==> src/rtl/vid_pkg.sv <==
// Shared raster timing constants and types for the SE-VGA timing generator.
// Defaults describe 640x480@60 with a centred 512x342 Mac SE window.
package vid_pkg;

  localparam int H_ACTIVE = 640;
  localparam int H_FP     = 16;
  localparam int H_SYNC   = 96;
  localparam int H_BP     = 48;
  localparam int V_ACTIVE = 480;
  localparam int V_FP     = 10;
  localparam int V_SYNC   = 2;
  localparam int V_BP     = 33;
  localparam int WIN_W    = 512;
  localparam int WIN_H    = 342;

  localparam int H_TOTAL    = H_ACTIVE + H_FP + H_SYNC + H_BP;
  localparam int V_TOTAL    = V_ACTIVE + V_FP + V_SYNC + V_BP;
  localparam int H_START    = (H_ACTIVE - WIN_W) / 2;
  localparam int H_END      = H_START + WIN_W;
  localparam int V_START    = (V_ACTIVE - WIN_H) / 2;
  localparam int V_END      = V_START + WIN_H;
  localparam int VRAM_BYTES = (WIN_W / 8) * WIN_H;

  typedef logic [14:0] vram_addr_t;

endpackage

==> src/rtl/vid_timing_gen_if.sv <==
// Raster timing bundle: sync, shifter sequencing and VRAM fetch signals.
// The generator drives it through master; the shift-out stage and arbiter listen on slave.
interface vid_timing_gen_if;
  import vid_pkg::*;

  logic       hSync;
  logic       vSync;
  logic       vidActive;
  logic [2:0] seq;
  vram_addr_t vramAddr;
  logic       vramRd;
  logic       frameStart;

  modport master (
    output hSync, vSync, vidActive, seq, vramAddr, vramRd, frameStart
  );

  modport slave (
    input  hSync, vSync, vidActive, seq, vramAddr, vramRd, frameStart
  );

endinterface

==> src/rtl/vid_mod_counter.sv <==
// Modulo-N up counter with enable and wrap pulse. Exposes the next-state value
// so the owner can register outputs that line up with the counter itself.
module vid_mod_counter #(
  parameter int N = 800,
  parameter int W = (N > 1) ? $clog2(N) : 1
) (
  input  logic         clk,
  input  logic         nReset,
  input  logic         en,
  output logic [W-1:0] nxt,
  output logic         wrap
);

  logic [W-1:0] cnt;

  always_comb begin
    wrap = en && (cnt == W'(N - 1));
    nxt  = cnt;
    if (en) begin
      nxt = wrap ? '0 : cnt + 1'b1;
    end
  end

  always_ff @(posedge clk or negedge nReset) begin
    if (!nReset) begin
      cnt <= '0;
    end else begin
      cnt <= nxt;
    end
  end

endmodule

==> src/rtl/vid_timing_gen.sv <==
// VGA raster timing generator with a centred fetch window for the Mac SE shifter.
// Every output is decoded from next-state counters so it matches the counter value of its cycle.
module vid_timing_gen
  import vid_pkg::*;
#(
  parameter int H_ACTIVE = vid_pkg::H_ACTIVE,
  parameter int H_FP     = vid_pkg::H_FP,
  parameter int H_SYNC   = vid_pkg::H_SYNC,
  parameter int H_BP     = vid_pkg::H_BP,
  parameter int V_ACTIVE = vid_pkg::V_ACTIVE,
  parameter int V_FP     = vid_pkg::V_FP,
  parameter int V_SYNC   = vid_pkg::V_SYNC,
  parameter int V_BP     = vid_pkg::V_BP,
  parameter int WIN_W    = vid_pkg::WIN_W,
  parameter int WIN_H    = vid_pkg::WIN_H
) (
  input  logic              clk,
  input  logic              nReset,
  vid_timing_gen_if.master  vid
);

  localparam int HTOT = H_ACTIVE + H_FP + H_SYNC + H_BP;
  localparam int VTOT = V_ACTIVE + V_FP + V_SYNC + V_BP;
  localparam int HW   = $clog2(HTOT);
  localparam int VW   = $clog2(VTOT);
  // Fetch window leads the visible window by one byte so byte 0 is loaded in time.
  localparam int FS   = (H_ACTIVE - WIN_W) / 2 - 8;
  localparam int FE   = FS + WIN_W;
  localparam int VS   = (V_ACTIVE - WIN_H) / 2;
  localparam int VE   = VS + WIN_H;
  localparam int HSS  = H_ACTIVE + H_FP;
  localparam int HSE  = HSS + H_SYNC;
  localparam int VSS  = V_ACTIVE + V_FP;
  localparam int VSE  = VSS + V_SYNC;

  logic [HW-1:0] hNext;
  logic [VW-1:0] vNext;
  logic          hWrap;
  logic          vWrap;

  vid_mod_counter #(.N(HTOT), .W(HW)) u_hcnt (
    .clk    (clk),
    .nReset (nReset),
    .en     (1'b1),
    .nxt    (hNext),
    .wrap   (hWrap)
  );

  vid_mod_counter #(.N(VTOT), .W(VW)) u_vcnt (
    .clk    (clk),
    .nReset (nReset),
    .en     (hWrap),
    .nxt    (vNext),
    .wrap   (vWrap)
  );

  logic       act_p0;
  logic [2:0] seq_p0;
  logic       rd_p0;
  logic       hs_p0;
  logic       vs_p0;

  // stage 0: decode from next-state counter values
  always_comb begin
    act_p0 = (hNext >= HW'(FS)) && (hNext < HW'(FE)) &&
             (vNext >= VW'(VS)) && (vNext < VW'(VE));
    seq_p0 = act_p0 ? 3'(hNext - HW'(FS)) : 3'd0;
    rd_p0  = act_p0 && (seq_p0 == 3'd4);
    hs_p0  = !((hNext >= HW'(HSS)) && (hNext < HW'(HSE)));
    vs_p0  = !((vNext >= VW'(VSS)) && (vNext < VW'(VSE)));
  end

  // stage 1: registered outputs and VRAM address counter
  always_ff @(posedge clk or negedge nReset) begin
    if (!nReset) begin
      vid.hSync      <= 1'b1;
      vid.vSync      <= 1'b1;
      vid.vidActive  <= 1'b0;
      vid.seq        <= 3'd0;
      vid.vramRd     <= 1'b0;
      vid.frameStart <= 1'b0;
      vid.vramAddr   <= '0;
    end else begin
      vid.hSync      <= hs_p0;
      vid.vSync      <= vs_p0;
      vid.vidActive  <= act_p0;
      vid.seq        <= seq_p0;
      vid.vramRd     <= rd_p0;
      vid.frameStart <= vWrap;
      // Mac rows are contiguous, so the address only ever clears at frame wrap.
      if (vWrap) begin
        vid.vramAddr <= '0;
      end else if (vid.vidActive && (vid.seq == 3'd7)) begin
        vid.vramAddr <= vid.vramAddr + vram_addr_t'(1);
      end
    end
  end

endmodule

==> src/flat_wrapper.sv <==
// flat-port wrapper written by rule: the top's interface ports become plain ports
module vid_timing_gen_flat import vid_pkg::*;
#(
  parameter int H_ACTIVE = vid_pkg::H_ACTIVE,
  parameter int H_FP     = vid_pkg::H_FP,
  parameter int H_SYNC   = vid_pkg::H_SYNC,
  parameter int H_BP     = vid_pkg::H_BP,
  parameter int V_ACTIVE = vid_pkg::V_ACTIVE,
  parameter int V_FP     = vid_pkg::V_FP,
  parameter int V_SYNC   = vid_pkg::V_SYNC,
  parameter int V_BP     = vid_pkg::V_BP,
  parameter int WIN_W    = vid_pkg::WIN_W,
  parameter int WIN_H    = vid_pkg::WIN_H
)
  (clk, nReset, vid_hSync, vid_vSync, vid_vidActive, vid_seq, vid_vramAddr, vid_vramRd, vid_frameStart);
  vid_timing_gen_if vid_i ();
  input  logic clk;
  input  logic nReset;
  output wire logic [$bits(vid_i.hSync)-1:0] vid_hSync;
  output wire logic [$bits(vid_i.vSync)-1:0] vid_vSync;
  output wire logic [$bits(vid_i.vidActive)-1:0] vid_vidActive;
  output wire logic [$bits(vid_i.seq)-1:0] vid_seq;
  output wire logic [$bits(vid_i.vramAddr)-1:0] vid_vramAddr;
  output wire logic [$bits(vid_i.vramRd)-1:0] vid_vramRd;
  output wire logic [$bits(vid_i.frameStart)-1:0] vid_frameStart;
  assign vid_hSync = vid_i.hSync;
  assign vid_vSync = vid_i.vSync;
  assign vid_vidActive = vid_i.vidActive;
  assign vid_seq = vid_i.seq;
  assign vid_vramAddr = vid_i.vramAddr;
  assign vid_vramRd = vid_i.vramRd;
  assign vid_frameStart = vid_i.frameStart;
  vid_timing_gen #(.H_ACTIVE(H_ACTIVE), .H_FP(H_FP), .H_SYNC(H_SYNC), .H_BP(H_BP), .V_ACTIVE(V_ACTIVE), .V_FP(V_FP), .V_SYNC(V_SYNC), .V_BP(V_BP), .WIN_W(WIN_W), .WIN_H(WIN_H)) u_core (.clk(clk), .nReset(nReset), .vid(vid_i));
endmodule
==> config.mk <==
export PLATFORM = asap7
export DESIGN_NAME = vid_timing_gen_flat
export DESIGN_NICKNAME = d
export VERILOG_FILES = /design/src/rtl/vid_pkg.sv /design/src/rtl/vid_timing_gen_if.sv /design/src/rtl/vid_mod_counter.sv /design/src/rtl/vid_timing_gen.sv /design/src/flat_wrapper.sv
export SDC_FILE = /design/constraint.sdc
export NUM_CORES = 1
export LEC_CHECK = 0
export ABC_AREA = 1
export BUFFER_PORTS_ARGS = -buffer_cell BUFx2_ASAP7_75t_R
export CAP_MARGIN = 20
export CORE_MARGIN = 1
export CORE_UTILIZATION = 35
export CORNER = TC
export CTS_BUF_LIST = BUFx8_ASAP7_75t_R
export DETAILED_ROUTE_END_ITERATION = 10
export PLACE_DENSITY = 0.57
export SYNTH_ARGS = -nofsm -noshare
export SYNTH_HDL_FRONTEND = slang
export SYNTH_SLANG_ARGS = --single-unit
==> constraint.sdc <==
# times in ps, capacitances in fF
create_clock -name clk -period 420 [get_ports clk]
set_input_delay 21 -clock clk [delete_from_list [all_inputs] [get_ports clk]]
set_output_delay 21 -clock clk [all_outputs]
set_load 1 [all_outputs]
# Yosys cells after proc, flatten, opt, wreduce, memory -nomap -nowiden
# Index checks and enable logic that the tools add are counted.
dict set report totals {
  inputBits 2
  out_inout_bits 23
  register_bits 43
  word_cells 42
}
dict set report op_classes {
  eq_ne 4
  add_sub_neg 4
  n_lt_le_gt_ge 8
  reduce_logical 11
  muxes 6
}
# cell n
set op_table {}
lappend op_table {{10-bit two-way mux} 3}
lappend op_table {{15-bit two-way mux} 2}
lappend op_table {{10-bit by 1-bit adder with 10-bit output (second input constant)} 2}
lappend op_table {{10-bit == test (second input constant)} 2}
lappend op_table {{10-bit < comparator (second input constant)} 2}
lappend op_table {{10-bit by 9-bit < comparator with 1-bit output (second input constant)} 2}
lappend op_table {{15-bit by 1-bit adder with 15-bit output (second input constant)} 1}
lappend op_table {{10-bit >= comparator (second input constant)} 1}
lappend op_table {{10-bit by 6-bit >= comparator with 1-bit output (second input constant)} 1}
lappend op_table {{10-bit by 7-bit >= comparator with 1-bit output (second input constant)} 1}
lappend op_table {{10-bit by 9-bit >= comparator with 1-bit output (second input constant)} 1}
lappend op_table {{1-bit logical AND} 8}
lappend op_table {{3-bit == test (second input constant)} 2}
lappend op_table {{3-bit two-way mux} 1}
lappend op_table {{3-bit by 1-bit subtractor with 3-bit output (second input constant)} 1}
lappend op_table {{1-bit logical NOT} 2}
lappend op_table {{2-bit nonzero test} 1}

# Logic depth before layout (Yosys ltp)
# Gate-level depths: netlist (run 1).
dict set report depth {
  depth_word 10
  depth_mapped 14
  ltp_nobuf 13
}

# Modules after synthesis
# A second synthesis (run 1) with hierarchy kept.
dict set report hier_totals {
  hier_cells 274
  area_unflattened_um2 38.637
}
# mod area_per_inst_um2 cells_per_inst n_inst seq_area_each_um2
set by_module_without_submodules {}
lappend by_module_without_submodules {vid_timing_gen 20.908 161 1 8.719}
lappend by_module_without_submodules {{vid_mod_counter (u_core.u_hcnt)} 8.923 56 1 3.791}
lappend by_module_without_submodules {{vid_mod_counter (u_core.u_vcnt)} 8.806 57 1 3.791}

# Least setup slack after synthesis (run 1)
# Ideal clock, no wire load.
dict set report synth_path {
  path_kind {reg-to-reg}
  start {register u_core.u_hcnt.cnt[0]}
  end {register, netlist name u_core.vid.seq[0]}
  period_less_slack_ps 356.2
  t_arrival_ps 335.8
  setup_ps 20.4
  required_time_ps 399.6
  stages_incl_launch_ff 12
  n_path_buf 0
  setup_slack_ps 63.8
  path_cell_list {DFFASRHQNx1 > NOR2x2 > NAND2x2 > INVx5 > NAND3x2 > NOR3x2 > AOI21x1 > NOR2x2 > INVx2 > NOR2x1 > NAND3x1 > AND3x2}
}
dict set report synth_via {
  elab_chain_cells 8
  word_cells_on_any_way 15
  cone_classes {2 x add/sub; 4 x order compare; 1 x eq/ne; 4 x mux; 4 x reduce/logical}
}
# element line
set synth_lines {}
lappend synth_lines {{start, declared} vid_mod_counter.sv:14} ;# logic [W-1:0] cnt;
lappend synth_lines {{start signal, assigned} vid_mod_counter.sv:28} ;# cnt <= nxt;
lappend synth_lines {{10-bit == test (*)} vid_mod_counter.sv:17} ;# wrap = en && (cnt == W'(N - 1));
lappend synth_lines {{1-bit logical AND} vid_mod_counter.sv:17}
lappend synth_lines {{10-bit two-way mux} vid_mod_counter.sv:20} ;# nxt = wrap ? '0 : cnt + 1'b1;
lappend synth_lines {{10-bit two-way mux (*)} vid_mod_counter.sv:19} ;# if (en) begin
lappend synth_lines {{named net u_core.u_vcnt.nxt[7]} vid_mod_counter.sv:10} ;# output logic [W-1:0] nxt,
lappend synth_lines {{10-bit by 7-bit >= comparator with 1-bit output} vid_timing_gen.sv:66} ;# (vNext >= VW'(VS)) && (vNext < VW'(VE));
lappend synth_lines {{1-bit logical AND} vid_timing_gen.sv:65} ;# act_p0 = (hNext >= HW'(FS)) && (hNext < HW'(FE)) &&
lappend synth_lines {{1-bit logical AND (*)} vid_timing_gen.sv:66}
lappend synth_lines {{3-bit two-way mux (*)} vid_timing_gen.sv:67} ;# seq_p0 = act_p0 ? 3'(hNext - HW'(FS)) : 3'd0;
lappend synth_lines {{named net u_core.seq_p0[0]} vid_timing_gen.sv:58} ;# logic [2:0] seq_p0;
# The timed path passes the listed nets; every way through them passes the cells marked *.
# A chain may end at the register's enable or synchronous reset.

# Worst setup path in the final report (run 1)
dict set report layout_path {
  start {register u_core.u_hcnt.cnt[0]}
  end {register, netlist name u_core.vid.seq[1]}
}
dict set report layout_via {
  elab_chain_cells 8
  word_cells_on_any_way 15
  cone_classes {2 x add/sub; 4 x order compare; 1 x eq/ne; 4 x mux; 4 x reduce/logical}
}
# element line
set layout_lines {}
lappend layout_lines {{10-bit == test (*)} vid_mod_counter.sv:17}
lappend layout_lines {{1-bit logical AND} vid_mod_counter.sv:17}
lappend layout_lines {{10-bit two-way mux} vid_mod_counter.sv:20}
lappend layout_lines {{10-bit two-way mux (*)} vid_mod_counter.sv:19}
lappend layout_lines {{named net u_core.u_vcnt.nxt[7]} vid_mod_counter.sv:10}
lappend layout_lines {{10-bit by 7-bit >= comparator with 1-bit output} vid_timing_gen.sv:66}
lappend layout_lines {{1-bit logical AND} vid_timing_gen.sv:65}
lappend layout_lines {{1-bit logical AND (*)} vid_timing_gen.sv:66}
lappend layout_lines {{3-bit two-way mux (*)} vid_timing_gen.sv:67}
lappend layout_lines {{named net u_core.seq_p0[1]} vid_timing_gen.sv:58}
# Marked as above.

==> metrics.txt, run 1 <==
final antenna-violating net count=0; WP data arrival=412 ps; Critical Path Start Type=register; H-tree depth=2; Die Span X=12.9 um; Netlist cell types=36; Area Overhead vs Synth=16.1%; leakage power=36.7 nW; DR WL M3=between 300 and 400 um; Hold Path Class=input port to async pin; area post-placement=~47 um2; post-CTS setup buffer count=0; R2R setup slack=39 ps; ys async rst share=1.00; average size of a mapped cell=0.134 um2; max_cap viols=0; DRC=0; Max Freq=2620 MHz; Initial Util=0.364; NumNets Final=about 380; vias in the first global route=around 2400; Yosys warning count=1; Max Root-Sink Buffers=2; post-cts resize count=0; fraction of layout cells with a size suffix above 1=0.229; internal power=113 uW; Psw=47.3 uW; Top FF cell, synth=DFFASRHQNx1; slew margin rel.=0.386; Die H=12.9 um; final setup margin=slightly below 40 ps; Max Slew Vio Count=0; cell area after synthesis=41.4 um2; gr ovfl total=0; Clk pwr share=0.532; port buffer count=24; WL final=712 um; cell area power density=~3300 nW/um2; Sw Share=0.295; hold buffers post-CTS=0; setup_tns=0 ps; core area=114 um2; pre-CTS setup slack=40.2 ps; Least-Margin Pin Slew=~200 ps; most frequent cells in the layout=INVx1 (62), DFFASRHQNx1 (43), TIEHIx1 (43); Comb pwr share=0.033; Fin Clk Skew=about 2.9 ps; Setup CP Type=register to register; clock root buffer=BUFx8; M2 WL=302 um; die area=166 um2; final hold vios=0; Critical Path RT=451 ps; GPL Wtd Cong=0.554; First-pass DRT Iterations=2; #FFs+latches synth=43; final instance area=roughly 48 um2; CP max FO=10; FF/Latch Area=16.3 um2; DR WL M4=approximately 38 um; clk sinks=43; Row Count=39; vias=approximately 2600; post-route clock period utilization=0.908; drt via density=5.63; TritonCTS Buffers=5; post-synthesis sequential area ratio=0.394; all-layer global routing usage=0.0551; worst-skew pair later-pin latency=49 ps; Post-Synthesis Cells=309; most common cell after layout, fill and taps aside=INVx1; # IOs=25; Tmin final=~380 ps; area occupied by multi-input gates=21.4 um2; RSZ-0062 raised after global routing=no; First DRT Iteration DRCs=26; clk slew on worst S/H paths=17 ps; Filler cells=around 610; WL per Instance=1.55 um; ant diodes=0; CTS tree=built; DPL Wire Length=569 um; largest net degree at the start of global routing=44; Power Total=160 uW; first-pass GRT wire length=1190 um; peak supply drop=0.00169 V; Crit. End Element=register; status=completed; Setup-failing EPs final=0; Reg power frac=0.435
==> per-stage QoR <==
| step | hold WS, ps | cells | utilization |
|---|---|---|---|
| finish | 5.52 | 458 | 0.423 |
| global route | 13.3 | 458 | 0.423 |
| CTS | 9.41 | 458 | 0.423 |
| detailed placement | 59.0 | 450 | 0.413 |
| global placement | 58.5 | 450 | 0.413 |
| floorplan | -5.67 | 351 | - |
==> critical path, stage by stage, from the launching register on <==
cell,delay [ps]
DFFASRHQNx1,75
NOR2x2,29
NAND2x2,43
INVx5,18
NAND3x2,36
NOR3x2,28
AOI21x1,27
NOR2x2,16
INVx2,9
NOR2x1,12
NAND3x1,29
AND3x2,34
==> state kept, by name, summed over array words and instances, names as in the netlist <==
| signal | flops |
|---|---|
| u_core.vid.vidActive | 1 |
| u_core.vid.vramRd | 1 |
| u_core.u_vcnt.cnt | 10 |
| u_core.vid.frameStart | 1 |
| u_core.vid.vSync | 1 |
| u_core.vid.seq | 3 |
| u_core.vid.vramAddr | 15 |
| u_core.u_hcnt.cnt | 10 |
| u_core.vid.hSync | 1 |
==> cell usage after synthesis, types with 4 or more instances <==
library cell,n,share of area
BUFx2,4,0.0070
AND2x2,15,0.032
AO21x1,5,0.011
AND3x1,10,0.021
NOR2x1,30,0.063
NOR2x2,8,0.028
OAI21x1,18,0.051
NAND3x1,10,0.039
XOR2x2,6,0.023
AOI21x1,15,0.042
NOR3x1,5,0.019
OA21x2,6,0.015
NAND2x1,37,0.078
DFFASRHQNx1,43,0.39
INVx1,61,0.064
==> final timing paths <==
check,from,to,cells past startpoint
max,u_core.u_hcnt.cnt[0],u_core.vid.seq[1],11
min,nReset,u_core.vid.vramAddr[14],1
max reg2reg,u_core.u_hcnt.cnt[0],u_core.vid.seq[1],11
min reg2reg,u_core.vid.vramAddr[5],u_core.vid.vramAddr[5],1
max in group asynchronous,nReset,u_core.vid.hSync,1
min in group clk,u_core.vid.vramAddr[5],u_core.vid.vramAddr[5],1
==> power groups by stage <==
| stage | Sequential [mW] | Combinational, mW | Clock [mW] |
|---|---|---|---|
| finish | 0.0697 | 0.00526 | 0.0852 |
| CTS | 0.0697 | 0.00526 | 0.0875 |
| global placement | 0.0716 | 0.00526 | 0 |
| global route | 0.0696 | 0.00589 | 0.0910 |
| detailed placement | 0.0716 | 0.00526 | 0 |
| floorplan | 0.0716 | 0.00269 | 0 |
==> cells by family after synthesis <==
group	share of synthesized area
XOR/XNOR	0.0271
flip-flops	0.394
buffers and inverters	0.0876
AND/OR/NAND/NOR	0.352
AO/OA/AOI/OAI	0.139
other	0.00106
==> metal layers <==
metal	track usage	up-vias	share of wire
M1	-	1056	-
M2	0.127	1432	0.42
M3	0.114	76	0.50
M6	0	0	0
M4	0.0147	15	0.053
M5	0.0120	0	0.017
M7	0	-	0
==> final cells by class <==
cell class | count | area share
clock buffer | 5 | 0.0182
clock inverter | 3 | 0.00394
inverter | 66 | 0.0628
multi-input combinational | 192 | 0.446
sequential | 43 | 0.339
tap | 78 | 0.0473
tie | 43 | 0.0391
timing repair buffer | 28 | 0.0437
(Power assumes the default switching activity.)
==> run 2, diff against run 1 <==
Settings changed: CORE_MARGIN 1 to default.
Clock period 420 ps to 410 ps, I/O delays scaled along.
==> run 2 against run 1 <==
Register-to-register slack worse by 16 ps. Largest power group unchanged. First-iteration DRC count is 19% lower. Largest cell class unchanged. Routed wire length is 0.98% higher. Critical path type unchanged. Critical path depth stayed put. Highest routed layer unchanged. Core utilization is 0.22 points higher. Setup slack worse by 16 ps. Fmax is 1.4% lower. Clock skew is 0.24 ps lower.
==> metrics.txt, run 2 (same netlist as run 1, synthesis figures left out) <==
Hold Path Class=input port to async pin; slew margin rel.=0.626 (+0.240); drt via density=5.62 (-0.27%); gr ovfl total=0 (unchanged); Die H=12.9 um (unchanged); clock root buffer=BUFx8; Max Slew Vio Count=0 (unchanged); status=completed; WL per Instance=1.56 um (+0.33%); Fin Clk Skew=2.65 ps (-0.240 ps); final antenna-violating net count=0 (unchanged); port buffer count=24 (unchanged); M2 usage=0.128 (+0.00189); clk slew on worst S/H paths=18 ps (about the same); Psw=48.5 uW (+2.6%); routing usage on M3=0.122 (+0.00776); H-tree depth=2 (unchanged); WL final=719 um (+0.98%); fin util=0.425 (+0.00218); First DRT Iteration DRCs=21 (-19%); final hold vios=0 (unchanged); ant diodes=0 (unchanged); Sw Share=0.295 (about the same); DRC=0 (unchanged); most frequent cells in the layout=INVx1 (62), DFFASRHQNx1 (43), TIEHIx1 (43); clk sinks=43 (unchanged); vias in the first global route=2556 (+4.6%); grt M4 use=0.0145 (-0.000242); Clk pwr share=0.531 (about the same); leakage power=37.0 nW (+1.0%); Placed Cells=452 (+0.44%); Reg power frac=0.434 (about the same); Tmin final=387 ps (+5.59 ps); GPL Wtd Cong=0.544 (-1.7%); Top reg by flops=u_core.vid.vramAddr; Layout Cells excl Fill=461 (+0.66%); Setup-failing EPs final=0 (unchanged); Max Freq=2580 MHz (-1.4%); # IOs=25 (unchanged); Area Overhead vs Synth=16.7%; core area=114 um2 (unchanged); internal power=116 uW (+2.7%); Initial Util=0.364 (unchanged); CP max FO=10 (unchanged); worst-skew pair later-pin latency=48 ps (about the same); all-layer global routing usage=0.0566 (+0.00150); Critical Path Start Type=register; Worst R2R Path Depth=11 (unchanged); max_cap viols=0 (unchanged); hold_ws=2.12 ps (-3.40 ps); die area=166 um2 (unchanged); first-pass GRT wire length=1230 um (+3.4%); NumNets Final=384 (+0.79%); RSZ-0062 raised after global routing=no; TritonCTS Buffers=5 (unchanged); CTS tree=built; Critical Path RT=441 ps (-10 ps); Row Count=39 (unchanged); most common cell after layout, fill and taps aside=INVx1; Max Root-Sink Buffers=2 (unchanged); First-pass DRT Iterations=3 (+1); number of flip-flops in the largest register=15 (unchanged); fraction of layout cells with a size suffix above 1=0.235 (+0.00604); Regs by FF count=u_core.vid.vramAddr (15), u_core.u_hcnt.cnt (10), u_core.u_vcnt.cnt (10); Crit. End Element=register; Least-Margin Pin Slew=120 ps (-76.7 ps); global routing's busiest layer=M2; Comb pwr share=0.035 (+0.002); Setup CP Type=register to register; peak supply drop=0.00178 V (+5.4%); DPL Wire Length=583 um (+2.5%); cell area power density=3400 nW/um2 (+2.2%); WP data arrival=418 ps (+6 ps); largest net degree at the start of global routing=27 (-39%); Die Span X=12.9 um (unchanged); vias=2589 (+0.39%); setup_tns=0 ps (unchanged); post-route clock period utilization=0.944 (+0.0358)
run 2: changes by cell type in the layout (fill, tap and decap cells not counted), sizes merged:
cell | before | now
BUF | 33 | 36
run 2: worst max-delay path, cell delays in order (launching register included):
cell	delay (ps)
DFFASRHQNx1	76
NOR2x2	29
NAND2x2	44
NOR2x2	50
NAND2x2	32
INVx2	11
AOI21x1	24
NAND2x1	15
NAND2x1	16
AOI21x1	15
NOR2x2	21
AND3x2	32
run 2: final timing paths:
| kind | startpoint | end | slack (ps) |
|---|---|---|---|
| worst max-delay path | u_core.u_hcnt.cnt[0] | u_core.vid.seq[1] | 23 |
| worst max register to register | u_core.u_hcnt.cnt[0] | u_core.vid.seq[1] | 23 |
| worst min register to register | u_core.vid.vramAddr[5] | u_core.vid.vramAddr[5] | 59 |
| worst min-delay path | nReset | u_core.vid.vramAddr[13] | 2 |
| min in group clk | u_core.vid.vramAddr[5] | u_core.vid.vramAddr[5] | 59 |
| max in group asynchronous | nReset | u_core.u_vcnt.cnt[7] | 320 |
run 2: cell type report:
cell class	instances	area [um2]
Tie cell	43	1.88
Timing Repair Buffer	31	2.35
Tap cell	78	2.27
Inverter	66	3.02
Clock buffer	5	0.875
Sequential cell	43	16.3
Multi-Input combinational cell	192	21.4
Fill cell	586	65.4
Clock inverter	3	0.190
run 2: metal layers:
metal  up-vias  wire length [um]
M4          12                43
M5           0                 9
M3          82               375
M1        1061                 -
M7           -                 0
M2        1434               291
M6           0                 0
run 2: timing repair:
item / CTS / global route
resized for setup: 0 / 0
hold buffers: 1 / 0
setup endpoints to repair: 0 / 0
setup buffers: 0 / 0
hold endpoints to repair: 23 / 0
run 2: power groups by stage:
stage                     Sequential [mW]  Combinational, mW  Clock (mW)
after global routing               0.0713            0.00645      0.0933
after detailed placement           0.0734            0.00566           0
final                              0.0714            0.00578      0.0873
after CTS                          0.0714            0.00582      0.0895
after floorplan                    0.0734            0.00276           0
after global placement             0.0734            0.00563           0
run 2: metrics by stage:
step | power (mW) | instance area, um2 | setup WS (ps)
floorplan | 0.0761 | 43.3 | 53.8
global placement | 0.0790 | 47.2 | 36.3
detailed placement | 0.0790 | 47.2 | 25.6
CTS | 0.167 | 48.3 | 24.3
global route | 0.171 | 48.3 | 5.76
finish | 0.164 | 48.3 | 23.0
==> run 3, diff against run 2 <==
Settings changed: ABC_AREA 1 to default, PLACE_DENSITY 0.57 to 0.58.
==> run 3 against run 2 <==
Combinational power grew 9.0%. Via count is 12% lower. Routed wire length fell by 18%. Critical path type unchanged.
==> metrics.txt, run 3 <==
count leader, synth=DFFASRHQNx1; number of flip-flops in the largest register=15 (unchanged); fraction of layout cells with a size suffix above 1=0.313 (+0.0785); Yosys warning count=1 (unchanged); WP depth=7 (-4); post-synthesis sequential area ratio=0.475 (+0.0816); final hold vios=0 (unchanged); #FFs+latches synth=43 (unchanged); First DRT Iteration DRCs=70 (+230%); die area=142 um2 (-15%); final setup margin=18.6 ps (-4.37 ps); Hold Path Class=input port to async pin; Synth area leader=DFFASRHQNx1; setup_tns=0 ps (unchanged); leakage power=34.0 nW (-8.2%); Max Slew Vio Count=0 (unchanged); Critical Path RT=442 ps (about the same); max incr delay on CP=72 ps (-4 ps); share of the synthesized area in the top cell type=0.475 (+0.0816); R2R setup slack=19 ps (-4 ps); largest net degree at the start of global routing=30 (+11%); Max Root-Sink Buffers=2 (unchanged); Worst R2R End=u_core.vid.vramRd; Tmin final=391 ps (+4.37 ps); WL final=590 um (-18%); reg2reg start=u_core.u_hcnt.cnt[3]; Die Span X=11.9 um (-7.6%); Critical Path Start Type=register; worst-skew pair later-pin latency=48 ps (about the same); Top FF cell, synth=DFFASRHQNx1; Power Total=165 uW (+0.12%); cell area power density=3940 nW/um2 (+16%); clk slew on worst S/H paths=16 ps (-2 ps); Synth area leaders=DFFASRHQNx1 (48%), INVx1 (4.7%), OAI21x1 (4.4%), OR3x1 (4.1%), AND3x1 (3.8%); Placed Cells=379 (-16%); CP Buf/Inv Count=0 (-1); H-tree depth=2 (unchanged); Layout Cells excl Fill=391 (-15%); max_cap viols=0 (unchanged); Crit. End Element=register; First-pass DRT Iterations=3 (unchanged); port buffer count=24 (unchanged); Regs by FF count=u_core.vid.vramAddr (15), u_core.u_hcnt.cnt (10), u_core.u_vcnt.cnt (10); Worst R2R Path Depth=7 (-4); DPL Wire Length=450 um (-23%); post-cts resize count=0 (unchanged); Row Count=36 (-7.7%); hold_ws=14.7 ps (+12.6 ps); Setup-failing EPs final=0 (unchanged); ys async rst share=1.00 (unchanged); Netlist cell types=32 (-11%); Fin Clk Skew=2.57 ps (-0.0835 ps); first-pass GRT wire length=975 um (-21%); most frequent cells in the layout=DFFASRHQNx1 (43), TIEHIx1 (43), INVx1 (38); GPL Wtd Cong=0.510 (-6.3%); pre-CTS setup slack=19.2 ps (-6.40 ps); CP max FO=10 (unchanged); Die H=11.9 um (-7.6%); RSZ-0062 raised after global routing=no; post-route clock period utilization=0.955 (+0.0107); all-layer global routing usage=0.0534 (-0.00314); vias=2266 (-12%); clock root buffer=BUFx8; area post-placement=40.5 um2 (-14%); routing usage on M3=0.106 (-0.0154); Area Overhead vs Synth=21.9%; ant diodes=0 (unchanged); fin util=0.438 (+0.0127); clk sinks=43 (unchanged); Max Freq=2560 MHz (-1.1%); Crit-path slowest cell=DFFASRHQNx1; NumNets Final=320 (-17%); drt via density=5.80 (+3.2%); CTS tree=built; TritonCTS Buffers=5 (unchanged); Top reg by flops=u_core.vid.vramAddr; Setup CP Type=register to register; most instantiated cells after synthesis=DFFASRHQNx1 (43), INVx1 (37), OR3x1 (16); # IOs=25 (unchanged); WP data arrival=423 ps (+5 ps); DRC=0 (unchanged); Setup crit end=u_core.vid.vramRd; slew margin rel.=0.716 (+0.0900); final antenna-violating net count=0 (unchanged); global routing's busiest layer=M2; WL per Instance=1.51 um (-3.3%); vias in the first global route=2165 (-15%); Post-Synthesis Cells=235 (-24%); grt M4 use=0.0174 (+0.00285); delay-heaviest family, CP=simple AND/OR/NAND/NOR gates; gr ovfl total=0 (unchanged); cell area after synthesis=34.3 um2 (-17%); Least-Margin Pin Slew=91.0 ps (-28.8 ps); core area=95.5 um2 (-16%); final instance area=41.8 um2 (-13%); crit path launch=u_core.u_hcnt.cnt[3]; peak supply drop=0.00137 V (-23%); status=completed; M2 usage=0.125 (-0.00382); cells along the critical path=OR5x1 -> OR4x1 -> OR3x2 -> NAND3x1 -> AND4x1 -> OA21x2 -> AND4x2; Initial Util=0.359 (-0.00510); average size of a mapped cell=0.146 um2 (+8.9%)
==> run 3: cell count changes after synthesis, sizes merged, moves of 5 or more <==
cell,previous run,this run
XNOR2,1,7
INV,66,39
NOR2,38,10
AND2,15,10
NAND3,13,1
OAI21,18,13
AOI21,15,0
OR3,3,17
OR4,3,9
NAND2,39,12
OR2,2,9
==> run 3: worst min-delay path by stage <==
| stage | start | endpoint | depth (start not counted) | slack, ps |
|---|---|---|---|---|
| 2_1_floorplan | nReset | u_core.vid.hSync | 0 | -6 |
| 3_3_place_gp | nReset | u_core.u_hcnt.cnt[7] | 1 | 31 |
| 3_5_place_dp | nReset | u_core.u_hcnt.cnt[7] | 1 | 31 |
| 4_1_cts | nReset | u_core.vid.hSync | 4 | 14 |
| 5_1_grt | nReset | u_core.vid.hSync | 4 | 14 |
| 6_report | nReset | u_core.vid.hSync | 4 | 15 |
==> run 3: what timing repair did <==
action	in CTS	in global routing
hold buffers	4	0
setup buffers	0	0
hold endpoints to repair	14	0
==> run 3: kinds of logic after synthesis <==
kind of cell	count (synthesis)	synth area share
simple gates	98	0.275
buf+inv	50	0.0833
flops	43	0.475
compound gates	30	0.105
xor+xnor	13	0.0608
other cells	1	0.00127
==> run 3: layer usage <==
layer,routed length (um),vias up
M1,-,901
M2,237,1267
M3,291,86
M4,50,12
M5,10,0
M6,0,0
M7,0,-
==> run 3: cell type report <==
cell class                 count  area (um2)
tap                           72        2.10
sequential                    43        16.3
inverter                      39        1.84
fill                         528        53.7
clock buffer                   5       0.875
multi-input combinational    141        15.1
tie                           43        1.88
timing repair buffer          45        3.53
clock inverter                 3       0.190
==> run 3: tightest hold or removal path, delay by kind of cell <==
kind / cells / cell delay, ps
buf+inv: 4 / 68
==> run 3: power breakdown <==
part | internal [mW] | switching, mW
Sequential | 0.0714 | 0
Clock | 0.0440 | 0.0429
Combinational | 0.000805 | 0.00546
